`config.mk`:
```
export PLATFORM = asap7
export DESIGN_NAME = branch_predictor
export DESIGN_NICKNAME = d
export VERILOG_FILES = /design/src/rtl/branch_pkg.sv /design/src/rtl/sat_counter_next.sv /design/src/rtl/branch_predictor.sv
export SDC_FILE = /design/constraint.sdc
export NUM_CORES = 2
export LEC_CHECK = 0
export ABC_AREA = 1
export BUFFER_PORTS_ARGS = -buffer_cell BUFx2_ASAP7_75t_R
export CORE_MARGIN = 1
export CORE_UTILIZATION = 45
export CORNER = WC
export DETAILED_ROUTE_END_ITERATION = 16
export GPL_TIMING_DRIVEN = 0
export SYNTH_ARGS = -nofsm -noshare
export SYNTH_HDL_FRONTEND = slang
export SYNTH_SLANG_ARGS = --single-unit
```
`constraint.sdc`:
```
# times in ps, capacitances in fF
create_clock -name i_clk -period 674 [get_ports i_clk]
set_clock_uncertainty 5 [all_clocks]
set_input_delay 33.7 -clock i_clk [delete_from_list [all_inputs] [get_ports i_clk]]
set_output_delay 33.7 -clock i_clk [all_outputs]
set_load 2 [all_outputs]
```
`src/rtl/branch_pkg.sv`:
```
// Shared branch-prediction constants: indexing modes, counter state helpers, RV32I branch funct3 codes.
// Latency: n/a (package only).
// Backpressure: n/a (package only).
//
// Contents:
//   MODE_BIMODAL / MODE_GSHARE : selects how the predictor table is indexed
//   cnt_wnt / cnt_wt / cnt_max : counter state encodings as functions of counter width
//   BRANCH_*                   : funct3 field of the RV32I conditional branch opcodes
package branch_pkg;

  localparam int MODE_BIMODAL = 0;
  localparam int MODE_GSHARE  = 1;

  // RV32I conditional branch funct3 encodings.
  localparam logic [2:0] BRANCH_BEQ  = 3'b000;
  localparam logic [2:0] BRANCH_BNE  = 3'b001;
  localparam logic [2:0] BRANCH_BLT  = 3'b100;
  localparam logic [2:0] BRANCH_BGE  = 3'b101;
  localparam logic [2:0] BRANCH_BLTU = 3'b110;
  localparam logic [2:0] BRANCH_BGEU = 3'b111;

  // Weakly not-taken: the largest value whose MSB is still 0.
  function automatic int unsigned cnt_wnt(input int unsigned cnt_bits);
    return (32'd1 << (cnt_bits - 32'd1)) - 32'd1;
  endfunction

  // Weakly taken: the smallest value whose MSB is 1.
  function automatic int unsigned cnt_wt(input int unsigned cnt_bits);
    return 32'd1 << (cnt_bits - 32'd1);
  endfunction

  // Strongly taken: all ones.
  function automatic int unsigned cnt_max(input int unsigned cnt_bits);
    return (32'd1 << cnt_bits) - 32'd1;
  endfunction

  // True when funct3 names one of the six conditional branches.
  function automatic logic is_branch_funct3(input logic [2:0] funct3);
    return (funct3 == BRANCH_BEQ)  || (funct3 == BRANCH_BNE)  ||
           (funct3 == BRANCH_BLT)  || (funct3 == BRANCH_BGE)  ||
           (funct3 == BRANCH_BLTU) || (funct3 == BRANCH_BGEU);
  endfunction

endpackage

```
`src/rtl/sat_counter_next.sv`:
```
// Next-state logic for one saturating direction counter (allocate, increment or decrement).
// Latency: purely combinational, zero cycles.
// Backpressure: none; output follows inputs.
//
// Ports:
//   i_cur   : current counter value
//   i_taken : resolved direction (1 = count up, 0 = count down)
//   i_alloc : entry is being (re)allocated; forces the weakly-taken state
//   o_next  : counter value to write back
module sat_counter_next
  import branch_pkg::*;
#(
  parameter int CNT_BITS = 2
) (
  input  logic [CNT_BITS-1:0] i_cur,
  input  logic                i_taken,
  input  logic                i_alloc,
  output logic [CNT_BITS-1:0] o_next
);

  localparam logic [CNT_BITS-1:0] CNT_WT  = CNT_BITS'(cnt_wt(CNT_BITS));
  localparam logic [CNT_BITS-1:0] CNT_MAX = CNT_BITS'(cnt_max(CNT_BITS));

  always_comb begin
    o_next = i_cur;
    if (i_alloc) begin
      // A fresh entry only exists because a taken branch was seen, so start weakly taken.
      o_next = CNT_WT;
    end else if (i_taken) begin
      if (i_cur != CNT_MAX) o_next = i_cur + CNT_BITS'(1);
    end else begin
      if (i_cur != '0) o_next = i_cur - CNT_BITS'(1);
    end
  end

endmodule

```
`src/rtl/branch_predictor.sv`:
```
// Direction/target predictor: saturating counter table plus tagged BTB, bimodal or gshare indexed.
// Latency: lookup combinational (same cycle); training visible the cycle after resolve.
// Backpressure: none; one resolve per cycle is accepted unconditionally, no handshake.
//
// Ports:
//   i_clk, i_reset          : clock and synchronous active-high reset
//   i_lookup_pc             : IF-stage PC to predict
//   o_pred_taken/_target    : predicted direction and next PC
//   o_pred_hit              : BTB tag hit for i_lookup_pc
//   o_pred_index            : table index used, carried to EX as i_resolve_index
//   i_resolve_*             : EX-stage outcome of one conditional branch (valid for one cycle)
//   o_branch_count          : resolved branches (saturating)
//   o_mispredict_count      : mispredicted branches (saturating)
module branch_predictor
  import branch_pkg::*;
#(
  parameter int XLEN     = 32,
  parameter int IDX_BITS = 6,
  parameter int TAG_BITS = 8,
  parameter int CNT_BITS = 2,
  parameter int MODE     = MODE_BIMODAL
) (
  input  logic                i_clk,
  input  logic                i_reset,
  input  logic [XLEN-1:0]     i_lookup_pc,
  output logic                o_pred_taken,
  output logic [XLEN-1:0]     o_pred_target,
  output logic                o_pred_hit,
  output logic [IDX_BITS-1:0] o_pred_index,
  input  logic                i_resolve_valid,
  input  logic [XLEN-1:0]     i_resolve_pc,
  input  logic [IDX_BITS-1:0] i_resolve_index,
  input  logic                i_resolve_taken,
  input  logic [XLEN-1:0]     i_resolve_target,
  input  logic                i_resolve_mispredict,
  output logic [31:0]         o_branch_count,
  output logic [31:0]         o_mispredict_count
);

  localparam int ENTRIES = 1 << IDX_BITS;
  localparam int TAG_LO  = IDX_BITS + 2;
  localparam int TAG_HI  = TAG_BITS + IDX_BITS + 1;
  localparam logic [CNT_BITS-1:0] CNT_WNT = CNT_BITS'(cnt_wnt(CNT_BITS));

  // Tables are flops so every entry can be cleared by the synchronous reset.
  logic [CNT_BITS-1:0] r_cnt    [ENTRIES];
  logic                r_valid  [ENTRIES];
  logic [TAG_BITS-1:0] r_tag    [ENTRIES];
  logic [XLEN-1:0]     r_target [ENTRIES];

  logic [IDX_BITS-1:0] r_ghr;
  logic [31:0]         r_branch_count;
  logic [31:0]         r_mispredict_count;

  // ------------------------------------------------------------------
  // Lookup (IF stage)
  // ------------------------------------------------------------------
  logic [IDX_BITS-1:0] w_lk_idx;
  logic [TAG_BITS-1:0] w_lk_tag;
  logic                w_lk_hit;
  logic                w_lk_taken;

  // r_ghr stays zero in bimodal mode, so the XOR degenerates to plain PC indexing.
  assign w_lk_idx   = i_lookup_pc[IDX_BITS+1:2] ^ r_ghr;
  assign w_lk_tag   = i_lookup_pc[TAG_HI:TAG_LO];
  assign w_lk_hit   = r_valid[w_lk_idx] && (r_tag[w_lk_idx] == w_lk_tag);
  assign w_lk_taken = w_lk_hit && r_cnt[w_lk_idx][CNT_BITS-1];

  assign o_pred_hit    = w_lk_hit;
  assign o_pred_taken  = w_lk_taken;
  assign o_pred_index  = w_lk_idx;
  assign o_pred_target = w_lk_taken ? r_target[w_lk_idx] : (i_lookup_pc + XLEN'(4));

  // ------------------------------------------------------------------
  // Training (EX stage)
  // ------------------------------------------------------------------
  logic [TAG_BITS-1:0] w_res_tag;
  logic                w_res_match;
  logic                w_res_alloc;
  logic [CNT_BITS-1:0] w_res_cnt_next;

  // The entry is named by the index carried from IF, not recomputed from the PC:
  // in gshare mode the history has moved on since the lookup.
  assign w_res_tag   = i_resolve_pc[TAG_HI:TAG_LO];
  assign w_res_match = r_valid[i_resolve_index] && (r_tag[i_resolve_index] == w_res_tag);
  assign w_res_alloc = i_resolve_taken && !w_res_match;

  sat_counter_next #(
    .CNT_BITS (CNT_BITS)
  ) u_cnt_next (
    .i_cur   (r_cnt[i_resolve_index]),
    .i_taken (i_resolve_taken),
    .i_alloc (w_res_alloc),
    .o_next  (w_res_cnt_next)
  );

  always_ff @(posedge i_clk) begin
    if (i_reset) begin
      for (int i = 0; i < ENTRIES; i++) begin
        r_cnt[i]    <= CNT_WNT;
        r_valid[i]  <= 1'b0;
        r_tag[i]    <= '0;
        r_target[i] <= '0;
      end
    end else if (i_resolve_valid) begin
      // Not-taken branches only weaken the counter; they never claim an entry.
      r_cnt[i_resolve_index] <= w_res_cnt_next;
      if (i_resolve_taken) begin
        r_target[i_resolve_index] <= i_resolve_target;
        if (w_res_alloc) begin
          r_valid[i_resolve_index] <= 1'b1;
          r_tag[i_resolve_index]   <= w_res_tag;
        end
      end
    end
  end

  always_ff @(posedge i_clk) begin
    if (i_reset) begin
      r_ghr <= '0;
    end else if ((MODE == MODE_GSHARE) && i_resolve_valid) begin
      r_ghr <= {r_ghr[IDX_BITS-2:0], i_resolve_taken};
    end
  end

  // ------------------------------------------------------------------
  // Performance counters: saturate rather than wrap so a long run never reads small.
  // ------------------------------------------------------------------
  always_ff @(posedge i_clk) begin
    if (i_reset) begin
      r_branch_count     <= '0;
      r_mispredict_count <= '0;
    end else if (i_resolve_valid) begin
      if (r_branch_count != '1) begin
        r_branch_count <= r_branch_count + 32'd1;
      end
      if (i_resolve_mispredict && (r_mispredict_count != '1)) begin
        r_mispredict_count <= r_mispredict_count + 32'd1;
      end
    end
  end

  assign o_branch_count     = r_branch_count;
  assign o_mispredict_count = r_mispredict_count;

  // PC bits outside the index/tag fields do not participate in prediction.
  logic w_unused_pc_bits;
  assign w_unused_pc_bits = ^{i_lookup_pc[XLEN-1:TAG_HI+1], i_lookup_pc[1:0],
                              i_resolve_pc[XLEN-1:TAG_HI+1], i_resolve_pc[TAG_LO-1:0]};

endmodule

```
==> results.cfg <==
[outcome]
status = finished, violations left
violations = negative setup slack

[synthesis]
yosys.area.top_type = DFFHQNx1
synth_common_cells = 3527 x BUFx2, 2816 x DFFHQNx1, 2679 x INVx1
syn_avg_cell_area_um2 = 0.1209
synth_most_common_cell = BUFx2
ys_seq_area_frac = 0.3713
yosys.cell_types.count = 51
ys_ff_latch = 2816
syn_nets = 18404
synth_ff_type = DFFHQNx1
async_flop_share = 0
synthTopCellsByArea = DFFHQNx1 37%, BUFx2 12%, AO32x1 11%
synth_area_um2 = 2212
yosys_warnings = 1
synthesis.instances = 18297
synth_top_area_share = 0.3713

[timing]
finalCriticalPeriod_ps = 975.2
slew_viol_final = 0
hold_viol_final = 0
worst_slew_pin_slew_ps = 315.4
grt_setup_unrepaired = true
max_freq_mhz = 1025
fin_ws_ps = -301.2
tns_ps = -76342
slew_headroom = 0.01429
period_share = 1.447
holdWs_ps = 26.11
finalSetupViolCount = 904

[route]
wire_per_inst_um = 6.216
wl_m3_um = 47510
drc_errors = 0
drt-initial-drc-count = 7062
top_layer = M7
vias = 214509
dr_wl_m4_um = 32440
drt-vias-per-instance = 10.73
wl_m2_um = 32790
antenna_left = 0
wirelength_um = 124300
first_pass_iters = 5

[global_routing]
grt_max_degree = 24
grt_pass1_vias = 150731
grt.total_usage = 0.2685
grt-ovfl-total = 0
grt_pass1_wl_um = 149100

[cts]
cts.reportedPaths.clkPinSlew_ps = 24
cts.sinks = 2816
clk_latency_ps = 185
cts_root_buffer = BUFx16f
cts_tree = done
cts_max_level = 4
cts_inserted_buffers = 173
cts_buffer_depth = 4

[min_path]
hold_class = in2reg

[layout]
fin_area_um2 = 2424
antenna_cells = 0
drive_above_1_share = 0.3252
fill_cells = 26203
area_growth_pct = 9.601
num-nets-final = 19185

[floorplanning]
num_rows = 259
io_pins = 211
initial_core_util = 0.4516
die_w_um = 72.11
coreArea_um2 = 4898
die_area_um2 = 5200
dieHeight_um = 72.11

[pwr]
p_leak_nw = 33830
powerDensity_nw_per_um2 = 3802
design_power_total_mw = 9.216
p_seq_frac = 0.426
combPwrFrac = 0.148
swShare = 0.2782
pwr-share-clk = 0.426
irDropWorstVdd_mv = 2.756
p_int_mw = 6.618
switchingPower_mw = 2.564

[setup_path]
cp_max_fo = 10
end_kind = output port
cp.required_ps = 635
worstSetupPathType = in2out
arrival_ps = 936
startpoint_type = input pin

[job]
maxCapViolations = 0

[placement]
dp_hpwl_um = 87040
gp_congestion = 0.7817
dpl_cell_area_um2 = 2245
io_buffer_count = 144
## metal layers
| metal | vias up | global-route usage |
|---|---|---|
| M1 | 62469 | - |
| M6 | 35 | 0.007538 |
| M3 | 30502 | 0.4416 |
| M7 | - | 0.0001159 |
| M4 | 6476 | 0.2703 |
| M5 | 1152 | 0.1184 |
| M2 | 113875 | 0.5150 |
## flip-flops by register name, indices dropped and copies added (netlist names)
name,flops
r_target,2048
r_valid,64
o_branch_count,32
o_mispredict_count,32
r_tag,512
r_cnt,128
## cell usage in the layout (no fill, tap or decap), drive strengths merged
master,Yosys,final
AND4,20,20
AND3,271,271
XOR2,26,26
OA21,1164,1164
BUF,3756,4634
AO221,384,384
OA221,1,1
NOR2,896,896
INV,2686,2717
XNOR2,11,11
AO32,2079,2079
OA211,52,52
AO21,439,439
AO22,50,50
NAND3,68,68
NOR3,6,6
OAI22,12,12
CKINVDC,0,6
AND2,105,105
AOI221,115,115
DFFHQN,2816,2816
AOI22,65,65
AOI21,617,617
OR3,93,93
OAI21,1434,1434
OR2,9,9
OR4,38,38
OA31,2,2
NAND2,1063,1063
OA22,6,6
AND5,3,3
AOI211,10,10
## metrics by stage
stage               utilization  std cells  setup slack, ps
floorplan                     -      18297            38.62
global placement         0.4584      19220           -602.6
detailed placement       0.4584      19220           -604.1
CTS                      0.4851      19728           -216.3
global route             0.4950      19991           -230.5
finish                   0.4950      19991           -301.2
## repair_timing
action	in CTS	in global routing
cloned	4	41
resized for setup	1054	442
hold buffers	94	1
hold endpoints to repair	320	3
setup buffers	101	223
endpoints found under the setup margin	764	826
pin swaps	122	257
## power groups by stage
stage,Sequential (mW),Clock (mW),Combinational [mW]
after floorplan,4.06,0,0.673
after global placement,4.06,0,1.16
after detailed placement,4.06,0,1.16
after CTS,3.93,3.83,1.20
after global routing,3.93,3.95,1.29
final,3.93,3.92,1.36
## kinds of logic after synthesis
logic type,Yosys count,share of synthesized area
AO/OA/AOI/OAI,6430,0.3375
XOR/XNOR,37,0.002722
buffers and inverters,6442,0.1837
flip-flops,2816,0.3713
AND/OR/NAND/NOR,2572,0.1048
## cell type report
cell class / instances / area (um2) / area share
inverters: 2686 / 118.1 / 0.04870
well taps: 779 / 22.72 / 0.009370
clock buffers: 272 / 89.71 / 0.03701
plain buffers: 3754 / 309.0 / 0.1275
multi-input cells: 9039 / 991.4 / 0.4090
repair buffers: 608 / 67.21 / 0.02773
flip-flops and latches: 2816 / 821.1 / 0.3387
clock inverters: 37 / 4.957 / 0.002045
## final timing paths
check	from	to	slack, ps	depth (start not counted)
setup / recovery	i_lookup_pc[3]	o_pred_target[25]	-301	14
hold / removal	i_resolve_taken	r_tag[32][5]	26	6
setup reg to reg	r_tag[4][0]	r_tag[46][4]	-135	21
hold reg to reg	r_tag[56][5]	r_tag[56][5]	71	1
## worst max-delay path, stage by stage
cell and delay (ps):
BUFx4f 35, INVx3 49, BUFx2 93, BUFx4f 81, BUFx2 143, OA21x2 73, OAI21x1 22, AO221x1 47
AO21x1 50, AO21x1 59, NAND2x1 77, NAND3x1 33, NAND2x1 24, BUFx3 31
Power figures use the tool's default switching activity.
